`config.mk`:
```
export PLATFORM = asap7
export DESIGN_NAME = uart_tx_fifo
export DESIGN_NICKNAME = d
export VERILOG_FILES = /design/src/rtl/uart_tx_fifo.sv
export SDC_FILE = /design/constraint.sdc
export NUM_CORES = 1
export LEC_CHECK = 0
export ABC_AREA = 1
export BUFFER_PORTS_ARGS = -buffer_cell BUFx3_ASAP7_75t_R
export CAP_MARGIN = 20
export CORE_MARGIN = 1.2
export CORE_UTILIZATION = 35
export CORNER = BC
export DETAILED_ROUTE_END_ITERATION = 16
export PLACE_DENSITY_LB_ADDON = 0.08
export SLEW_MARGIN = 20
export SYNTH_ARGS = -nofsm -noshare
export SYNTH_HDL_FRONTEND = slang
export SYNTH_SLANG_ARGS = --single-unit
```
`constraint.sdc`:
```
# times in ps, capacitances in fF
create_clock -name i_clk -period 510 [get_ports i_clk]
set_input_delay 102 -clock i_clk [delete_from_list [all_inputs] [get_ports i_clk]]
set_output_delay 102 -clock i_clk [all_outputs]
set_load 5 [all_outputs]
```
`src/rtl/uart_tx_fifo.sv`:
```
// Byte-wide UART transmitter fed by a circular FIFO; 8N1 framing at CLKS_PER_BIT clocks per bit.
// Define UART_PARITY_EN to insert an even-parity bit between data and stop (8E1).
module uart_tx_fifo #(
    parameter int CLKS_PER_BIT = 434,
    parameter int FIFO_AW      = 4
) (
    input  logic               i_clk,
    input  logic               i_rst,
    input  logic               i_wvalid,
    input  logic [7:0]         i_wdata,
    output logic               o_wready,
    output logic               o_tx,
    output logic               o_busy,
    output logic               o_overflow,
    output logic [FIFO_AW:0]   o_level
);

    localparam int DEPTH = 2 ** FIFO_AW;
    localparam int CNT_W = $clog2(CLKS_PER_BIT);
    localparam logic [CNT_W-1:0]  CNT_LAST = CNT_W'(CLKS_PER_BIT - 1);
    localparam logic [CNT_W-1:0]  CNT_ONE  = CNT_W'(1);
    localparam logic [FIFO_AW:0]  LVL_FULL = (FIFO_AW + 1)'(DEPTH);
    localparam logic [FIFO_AW:0]  PTR_ONE  = (FIFO_AW + 1)'(1);

`ifdef UART_PARITY_EN
    typedef enum logic [2:0] {IDLE, START, DATA, PARITY, STOP} state_t;
`else
    typedef enum logic [2:0] {IDLE, START, DATA, STOP} state_t;
`endif

    logic [7:0]       mem [DEPTH];
    logic [FIFO_AW:0] wptr, rptr, level;
    logic             full, do_wr, do_pop, bit_end;
    logic [7:0]       head;

    state_t           state;
    logic [CNT_W-1:0] cnt;
    logic [2:0]       idx;
    logic [7:0]       shreg;
`ifdef UART_PARITY_EN
    logic             par;
`endif

    // Extra pointer bit distinguishes full from empty; subtraction wraps naturally.
    assign level   = wptr - rptr;
    assign full    = (level == LVL_FULL);
    assign head    = mem[rptr[FIFO_AW-1:0]];
    assign bit_end = (cnt == CNT_LAST);
    // Full check uses the pre-pop level, so a write colliding with a pop on a full FIFO drops.
    assign do_wr   = i_wvalid && !full && !i_rst;
    assign do_pop  = (level != '0) && ((state == IDLE) || ((state == STOP) && bit_end));

    assign o_level  = level;
    assign o_wready = !full;
    assign o_busy   = (state != IDLE) || (level != '0);

    always_ff @(posedge i_clk) begin
        if (do_wr)
            mem[wptr[FIFO_AW-1:0]] <= i_wdata;
    end

    always_ff @(posedge i_clk) begin
        if (i_rst) begin
            wptr       <= '0;
            rptr       <= '0;
            o_overflow <= 1'b0;
        end else begin
            if (do_wr)
                wptr <= wptr + PTR_ONE;
            if (do_pop)
                rptr <= rptr + PTR_ONE;
            if (i_wvalid && full)
                o_overflow <= 1'b1;
        end
    end

    always_ff @(posedge i_clk) begin
        if (i_rst) begin
            state <= IDLE;
            cnt   <= '0;
            idx   <= '0;
            shreg <= '0;
            o_tx  <= 1'b1;
`ifdef UART_PARITY_EN
            par   <= 1'b0;
`endif
        end else begin
            case (state)
                IDLE: begin
                    cnt <= '0;
                    if (do_pop) begin
                        shreg <= head;
`ifdef UART_PARITY_EN
                        par   <= ^head;
`endif
                        o_tx  <= 1'b0;
                        state <= START;
                    end
                end
                START: begin
                    if (bit_end) begin
                        cnt   <= '0;
                        idx   <= '0;
                        o_tx  <= shreg[0];
                        shreg <= shreg >> 1;
                        state <= DATA;
                    end else begin
                        cnt <= cnt + CNT_ONE;
                    end
                end
                DATA: begin
                    if (bit_end) begin
                        cnt <= '0;
                        if (idx == 3'd7) begin
`ifdef UART_PARITY_EN
                            o_tx  <= par;
                            state <= PARITY;
`else
                            o_tx  <= 1'b1;
                            state <= STOP;
`endif
                        end else begin
                            o_tx  <= shreg[0];
                            shreg <= shreg >> 1;
                            idx   <= idx + 3'd1;
                        end
                    end else begin
                        cnt <= cnt + CNT_ONE;
                    end
                end
`ifdef UART_PARITY_EN
                PARITY: begin
                    if (bit_end) begin
                        cnt   <= '0;
                        o_tx  <= 1'b1;
                        state <= STOP;
                    end else begin
                        cnt <= cnt + CNT_ONE;
                    end
                end
`endif
                STOP: begin
                    if (bit_end) begin
                        cnt <= '0;
                        // Chain the next frame with no idle gap when data is waiting.
                        if (do_pop) begin
                            shreg <= head;
`ifdef UART_PARITY_EN
                            par   <= ^head;
`endif
                            o_tx  <= 1'b0;
                            state <= START;
                        end else begin
                            state <= IDLE;
                        end
                    end else begin
                        cnt <= cnt + CNT_ONE;
                    end
                end
                default: begin
                    o_tx  <= 1'b1;
                    cnt   <= '0;
                    state <= IDLE;
                end
            endcase
        end
    end

endmodule

```
==> reports/metrics.yaml, run 1 <==
status: "finished, final reports clean"
cts_setup_buffers: 0
max_freq_mhz: 2406
antenna_left: 0
hold_class: "flip-flop to flip-flop"
place_congestion: 0.5356
ios: 20
cts.repair.resized: 0
grt_first_pass_wirelength_um: 4678
cts_tree: "done"
setup_viol: 0
cap_violations: 0
drive_gt1_frac: 0.1387
n_fill_cell: 1922
synthFlopType: "DFFHQNx1"
synthArstFlopShare: 0
synth_area_leader_cell: "DFFHQNx1"
synthesis.nets: 1119
crit_path_end_kind: "primary output"
p_per_area_nw_per_um2: 12720
final_common_cell: "OAI21x1"
cp.required_ps: 408
track_usage: 0.07634
core_area_sq_um: 384.2
via_per_inst: 7.132
rsz0062_at_grt: "false"
start_kind: "flip-flop"
first_pass_iters: 2
wl_per_cell_um: 2.455
cts_root_buf: "BUFx4"
yosys_warnings: 1
crit_type: "flip-flop to primary output"
layout.nets: 1104
post-place-ws_ps: 121.7
fin_crit_ps: 415.7
vias: 8893
rows: 72
synth_top_area_frac: 0.3507
worstPathMaxFanout: 9
tightest_slew_ps: 211.2
finalWorstSetupSlack_ps: 94.32
clk_pin_slew_ps: 13
p_leak_nw: 88.58
diodes: 0
seq_area_sq_um: 48.42
synth_seq_area_share: 0.3507
grt_pass1_vias: 8048
die_w_um: 22.26
yosys-top-cells-area: "DFFHQNx1 35%, OAI21x1 29%, INVx1 5.8%"
area_delta_synth_final_pct: 4.996
die_area_sq_um: 495.4
clockBufferDepth: 2
m2_length_um: 1364
finalPower_mw: 1.843
slew-limit-headroom: 0.3399
synth_area_per_cell_sq_um: 0.1247
grt_max_degree: 88
start_util: 0.3593
fin_area_sq_um: 144.9
wl_um: 3062
wl_m4_um: 124
final_cell_mix: "339 x OAI21x1, 182 x INVx1, 165 x DFFHQNx1, 82 x NOR2x1, 49 x AO21x1"
vdd_ir_drop_max_v: 0.002531
multiInputGateArea_sq_um: 75.48
hpwlAfterDp_um: 2049
io_buffers: 19
clock_latency_ps: 65
overflow: 0
synth_area_sq_um: 138.0
numCtsBuffers: 17
postPlaceCellArea_sq_um: 139.6
finalCritPeriodShare: 0.8151
synth-seq-cells: 166
yosysUniqueCellTypes: 32
htree_levels: 4
die_y_um: 22.26
hold_viol: 0
final_max_slew_viol_count: 0
tns_ps: 0
worstPathArrival_ps: 314
cts_sinks: 166
route.detailed.drc: 0
wl_m3_um: 1535
postCtsHoldBufs: 0
drtIter0Drc: 114
skew_ps: 4.257
synth_cells: 1107
[state kept, by name (all words and copies together) (netlist names), named ones only]
signal / count
cnt: 9
idx: 3
mem: 128
o_overflow: 1
o_tx: 1
rptr: 5
shreg: 8
state: 2
wptr: 5
[worst max-delay path, cell delays in order (launching register included)]
cell	delay, ps
DFFHQNx1	63
INVx3	18
NOR2x2	12
FAx1	56
NOR2x2	18
INVx1	10
NOR2x1	11
OAI21x1	7
NOR2x1	19
NAND2x1	15
BUFx3	19
[final timing paths]
kind                   from         to  slack (ps)  depth (start not counted)
setup / recovery    wptr[0]     o_busy          94                         10
hold / removal    mem[7][7]  mem[7][7]          42                          3
setup reg to reg    wptr[0]  mem[2][3]         121                         11
hold reg to reg   mem[7][7]  mem[7][7]          42                          3
[cell families (layout without fill, tap and decap cells)]
logic type / after synthesis / in the layout / share of synthesized area
xor gates and xnor gates: 11 / 11 / 0.01289
DFF: 166 / 166 / 0.3507
adders and majority gates: 1 / 1 / 0.001479
and+or+nand+nor: 212 / 212 / 0.1503
buffers and inverters: 258 / 254 / 0.1025
AOI/OAI and AO/OA: 459 / 459 / 0.3822
[power breakdown]
part | internal (mW) | leakage (nW) | total [mW] | switching, mW
sequential | 0.603 | 27.2 | 0.635 | 0.0328
clock | 0.270 | 4.89 | 0.466 | 0.195
combinational | 0.266 | 56.5 | 0.742 | 0.476
[synth_stat cells (12+ instances only)]
cell / number
BUFx2: 51
NOR2x1: 82
NAND2x1: 48
AND2x2: 30
AOI211x1: 14
OAI21x1: 339
DFFHQNx1: 166
AOI21x1: 42
AO21x1: 49
INVx1: 182
OA21x2: 12
NAND2x2: 21
[per-layer routing]
layer | share of wire | GRT usage
M7 | 0 | 0
M3 | 0.50 | 0.1551
M4 | 0.040 | 0.01710
M2 | 0.45 | 0.1824
M5 | 0.012 | 0.01437
M6 | 0 | 0
[area by class of cell]
| cell class | count | share of cell area |
|---|---|---|
| Clock buffer | 25 | 0.03370 |
| Clock inverter | 5 | 0.002716 |
| Inverter | 192 | 0.05996 |
| Multi-Input combinational cell | 683 | 0.5208 |
| Sequential cell | 166 | 0.3341 |
| Tap cell | 144 | 0.02897 |
| Timing Repair Buffer | 32 | 0.01972 |
[metrics by stage]
step / hold slack [ps] / util / instances
after floorplan: 40.71 / - / 1107
after global placement: 41.76 / 0.3635 / 1217
after detailed placement: 41.89 / 0.3635 / 1217
after CTS: 42.49 / 0.3772 / 1247
after global routing: 43.63 / 0.3772 / 1247
final: 42.38 / 0.3772 / 1247
(Power assumes the default switching activity.)
==> inputs of run 2 (changes only) <==
--- a/config.mk
+++ b/config.mk
@@ -5,7 +5,7 @@
 export SDC_FILE = /design/constraint.sdc
 export NUM_CORES = 1
 export LEC_CHECK = 0
-export ABC_AREA = 1
+export ABC_AREA = 0
 export BUFFER_PORTS_ARGS = -buffer_cell BUFx3_ASAP7_75t_R
 export CAP_MARGIN = 20
 export CORE_MARGIN = 1.2
==> constraint.sdc (replaced) <==
# times in ps, capacitances in fF
create_clock -name i_clk -period 400 [get_ports i_clk]
set_input_delay 80 -clock i_clk [delete_from_list [all_inputs] [get_ports i_clk]]
set_output_delay 80 -clock i_clk [all_outputs]
set_load 5 [all_outputs]
==> run 2 against run 1 <==
Net effect:
- via count shrank 16%
- clock-buffer cell count shrank 1
- clock power grew 32%
- hold slack lost 11 ps
- utilization shrank 0.49 points
- non-clock buffer count shrank 4
- synthesized cell count shrank 19%
- setup slack lost 81 ps
- sequential power grew 36%
- sequential cell count is the same
- clock skew grew 0.12 ps
- critical endpoint is now o_wready
- largest power group is now registers
==> reports/metrics.yaml, run 2 <==
final_cell_mix: "168 x NAND2x1, 164 x DFFHQNx1, 136 x OA21x2, 77 x AO21x1, 65 x AND2x2"
io_buffers: 19
fin_crit_ps: 386.5
hold_class: "primary input to flip-flop"
tightest_slew_ps: 193.6
ios: 20
drtIter0Drc: 192
cap_violations: 0
place_congestion: 0.5344
start_util: 0.3564
status: "finished, final reports clean"
largest_reg_flops: 128
crit_start: "rptr[1]"
grt_pass1_vias: 6891
wl_um: 2425
finalCritPeriodShare: 0.9662
synthFlopType: "DFFHQNx1"
first_pass_iters: 4
yosys-top-cells-area: "DFFHQNx1 41%, NAND2x1 12%, OA21x2 12%"
synth-seq-cells: 166
die_y_um: 20.76
drive_gt1_frac: 0.3651
yosys_warnings: 1
p_sw_frac: 0.3218
track_usage: 0.06887
die_area_sq_um: 431.1
rows: 67
holdPathEnd: "shreg[7]"
area_delta_synth_final_pct: 4.447
finalPower_mw: 2.265
fin_cells: 1016
core_area_sq_um: 331.2
synth_cells: 893
hpwlAfterDp_um: 1640
whs_ps: 31.62
synthArstFlopShare: 0
p_int_mw: 1.536
cts_sinks: 166
rsz0062_at_grt: "false"
vdd_ir_drop_max_v: 0.004565
p_switching_mw: 0.7287
cp.required_ps: 320
crit_type: "flip-flop to primary output"
dp.cells: 981
wl_per_cell_um: 2.387
seq_area_sq_um: 48.43
clkPwrFrac: 0.272
yosysUniqueCellTypes: 42
worst_r2r_path_depth: 10
grt_max_degree: 77
clockBufferDepth: 2
diodes: 0
synth_area_sq_um: 118.0
max_freq_mhz: 2588
route.detailed.drc: 0
combinationalPowerShare: 0.347
r2r_setup_slack_ps: 81
min_from: "i_rst"
cts_root_buf: "BUFx4"
finalWorstSetupSlack_ps: 13.53
n_fill_cell: 1604
postPlaceCellArea_sq_um: 117.3
grt_first_pass_wirelength_um: 3712
vias: 7510
clock_latency_ps: 64
start_kind: "flip-flop"
layout.nets: 881
skew_ps: 4.375
antenna_left: 0
netlist_top_cells_count: "168 x NAND2x1, 166 x DFFHQNx1, 136 x OA21x2, 77 x AO21x1, 65 x AND2x2"
yosysMostFrequentCell: "NAND2x1"
htree_levels: 4
r2r_end: "mem[8][5]"
synth_top_area_frac: 0.4101
post-place-ws_ps: 51.37
finish.utilization: 0.3723
die_w_um: 20.76
synth_area_per_cell_sq_um: 0.1322
via_per_inst: 7.392
p_per_area_nw_per_um2: 18370
numCtsBuffers: 17
overflow: 0
worstPathMaxFanout: 19
p_leak_nw: 83.69
reg2reg_from: "rptr[1]"
synthesis.nets: 905
setup_viol: 0
multiInputGateArea_sq_um: 60.58
slew-limit-headroom: 0.3950
hold_depth: 2
synth_area_leader_cell: "DFFHQNx1"
final_max_slew_viol_count: 0
crit_path_end_kind: "primary output"
cts_tree: "done"
tns_ps: 0
fin_area_sq_um: 123.3
clk_pin_slew_ps: 14
p_seq_frac: 0.381
hold_viol: 0
synth_seq_area_share: 0.4101
final_common_cell: "NAND2x1"
worstPathArrival_ps: 306
[run 2: cell types whose count changed after synthesis, sizes merged, moves of 29 or more]
cell	change
AND2	+35
NOR2	-75
INV	-146
NAND2	+99
AO21	+29
OA21	+124
AOI21	-36
OAI21	-323
[run 2: worst max path at each step]
stage | end | slack (ps)
global route | o_busy | 0.3
CTS | o_busy | 3
detailed placement | o_wready | 51
global placement | o_wready | 57
floorplan | o_busy | 26
finish | o_wready | 14
[run 2: worst max-delay path, cell delays in order (launching register included)]
cell and delay (ps):
DFFHQNx1 47, INVx2 15, FAx1 24, INVx1 11
MAJx2 21, MAJx2 20, XOR2x2 32, INVx3 18
AND2x2 25, INVx2 8, BUFx3 17
[run 2: final cells by class]
class	instances	share of cell area
tap	134	0.03170
clock inverter	8	0.005204
inverter	46	0.01739
clock buffer	24	0.04104
multi-input combinational	610	0.4914
sequential	166	0.3929
timing repair buffer	28	0.02034
[run 2: cell families after synthesis]
group	share of synthesized area
compound gates	0.2733
simple gates	0.2195
flops	0.4101
buf+inv	0.07659
xor+xnor	0.01655
fa+ha+maj	0.003953
[run 2: repair_timing]
| action | 4_1_cts | 5_1_grt |
|---|---|---|
| gates resized for setup | 1 | 2 |
| cloned | 0 | 0 |
| hold buffers | 0 | 0 |
| setup buffers | 2 | 1 |
| setup endpoints to repair | 2 | 2 |
| pin swaps | 0 | 0 |
[run 2: power groups by stage]
stage	clock, mW	sequential (mW)	combinational (mW)
after floorplan	0	0.863	0.730
after global placement	0	0.883	0.778
after detailed placement	0	0.885	0.780
after CTS	0.627	0.863	0.789
after global routing	0.645	0.868	0.821
final	0.617	0.863	0.785
[run 2: routing by layer]
metal | vias up | wire (um) | share of wire | track usage
M3 | 234 | 1139 | 0.47 | 0.1326
M4 | 23 | 105 | 0.043 | 0.01740
M1 | 2966 | - | - | -
M2 | 4287 | 1152 | 0.48 | 0.1718
M6 | 0 | 0 | 0 | 0
M5 | 0 | 27 | 0.011 | 0.01334
M7 | - | 0 | 0 | 0
==> inputs of run 3 (changes only) <==
--- a/config.mk
+++ b/config.mk
@@ -5,7 +5,7 @@
 export SDC_FILE = /design/constraint.sdc
 export NUM_CORES = 1
 export LEC_CHECK = 0
-export ABC_AREA = 0
+export ABC_AREA = 1
 export BUFFER_PORTS_ARGS = -buffer_cell BUFx3_ASAP7_75t_R
 export CAP_MARGIN = 20
 export CORE_MARGIN = 1.2
==> run 3 against run 2 <==
Net effect:
- final area is 18% higher
- utilization is 0.79 points higher
- critical path depth is 1 lower
- clock power is 0.8% lower
- clock skew is 0.49 ps higher
- maximum frequency is 2.8% higher
- sequential power is 6.6% lower
- sequential cell count stayed put
- critical endpoint is now o_busy
- largest power group is now combinational logic
==> reports/metrics.yaml, run 3 (synthesis gave the netlist of run 1 again) <==
setup_viol: 0
rsz0062_at_grt: "false"
wl_m4_um: 129
finalCritPeriodShare: 0.9398
core_area_sq_um: 384.2
grt_pass1_vias: 7797
crit_type: "flip-flop to primary output"
cts_root_buf: "BUFx4"
die_y_um: 22.26
start_kind: "flip-flop"
finalPower_mw: 2.374
place_congestion: 0.5402
numCtsBuffers: 17
clockBufferDepth: 2
htree_levels: 4
final_common_cell: "OAI21x1"
wl_per_cell_um: 2.512
track_usage: 0.07759
clk_pin_slew_ps: 14
final_max_slew_viol_count: 0
grt_first_pass_wirelength_um: 4710
hold_class: "primary input to flip-flop"
wl_um: 3153
vdd_ir_drop_max_v: 0.004987
first_pass_iters: 2
hpwlAfterDp_um: 2093
postCtsHoldBufs: 0
layout.nets: 1111
route.detailed.drc: 0
drive_gt1_frac: 0.1449
hold_viol: 0
via_per_inst: 7.147
max_freq_mhz: 2660
grt_max_degree: 88
area_delta_synth_final_pct: 5.820
fin_crit_ps: 375.9
cts_tree: "done"
antenna_left: 0
clock_latency_ps: 65
worstPathArrival_ps: 296
p_leak_nw: 90.33
status: "finished, final reports clean"
cts_sinks: 166
cp.required_ps: 320
p_per_area_nw_per_um2: 16250
crit_path_end_kind: "primary output"
vias: 8969
worstPathMaxFanout: 7
rows: 72
slew-limit-headroom: 0.3595
tightest_slew_ps: 205.0
die_area_sq_um: 495.4
cap_violations: 0
largest_reg_flops: 128
start_util: 0.3593
cts_setup_buffers: 0
skew_ps: 4.863
cts.repair.resized: 0
final_cell_mix: "339 x OAI21x1, 182 x INVx1, 165 x DFFHQNx1, 82 x NOR2x1, 49 x AO21x1"
m2_length_um: 1471
io_buffers: 19
drtIter0Drc: 105
diodes: 0
overflow: 0
ios: 20
tns_ps: 0
wl_m3_um: 1524
die_w_um: 22.26
## run 3: layer usage
metal	track usage	part of all wire	vias to the layer above
M1	-	-	3566
M2	0.1944	0.47	5129
M3	0.1515	0.48	241
M4	0.01834	0.041	33
M5	0.01166	0.0089	0
M6	0	0	0
M7	0	0	-
## run 3: final timing paths
path	end	start	slack, ps	cells after the start
worst min-delay path	idx[1]	i_rst	40	2
worst min register to register	mem[4][7]	mem[4][7]	42	3
worst max-delay path	o_busy	rptr[1]	24	9
worst max register to register	mem[10][0]	rptr[1]	54	11
## run 3: layout make-up
cell class,count,area (sq um)
clock buffer,27,5.190
clock inverter,4,0.3208
fill,1878,238.2
inverter,192,8.690
multi-input combinational,683,75.48
sequential,166,48.42
tap,144,4.199
timing repair buffer,39,3.762
## run 3: critical path, cell delays in order, from the launching register on
cell      delay (ps)
DFFHQNx1          46
INVx2             22
FAx1              62
NOR2x2            18
INVx1             10
NOR2x1            11
OAI21x1            8
NOR2x1            19
NAND2x1           14
BUFx3             18
## run 3: power breakdown
part	switching, mW	internal, mW	leakage, nW	total [mW]
combinational	0.614	0.342	58.0	0.956
sequential	0.0383	0.768	27.2	0.806
clock	0.248	0.363	5.11	0.612
total	0.901	1.47	90.3	2.37
## run 3: through the flow
| step | instances | area, sq um | setup WS (ps) | hold WS [ps] | util |
|---|---|---|---|---|---|
| global placement | 1224 | 140.6 | 71.71 | 41.38 | 0.3658 |
| CTS | 1255 | 146.1 | 20.18 | 38.28 | 0.3802 |
| floorplan | 1107 | 138.0 | 46.04 | 40.71 | - |
| detailed placement | 1224 | 140.6 | 63.50 | 41.71 | 0.3658 |
| global route | 1255 | 146.1 | 5.674 | 37.14 | 0.3802 |
| finish | 1255 | 146.1 | 24.09 | 39.94 | 0.3802 |
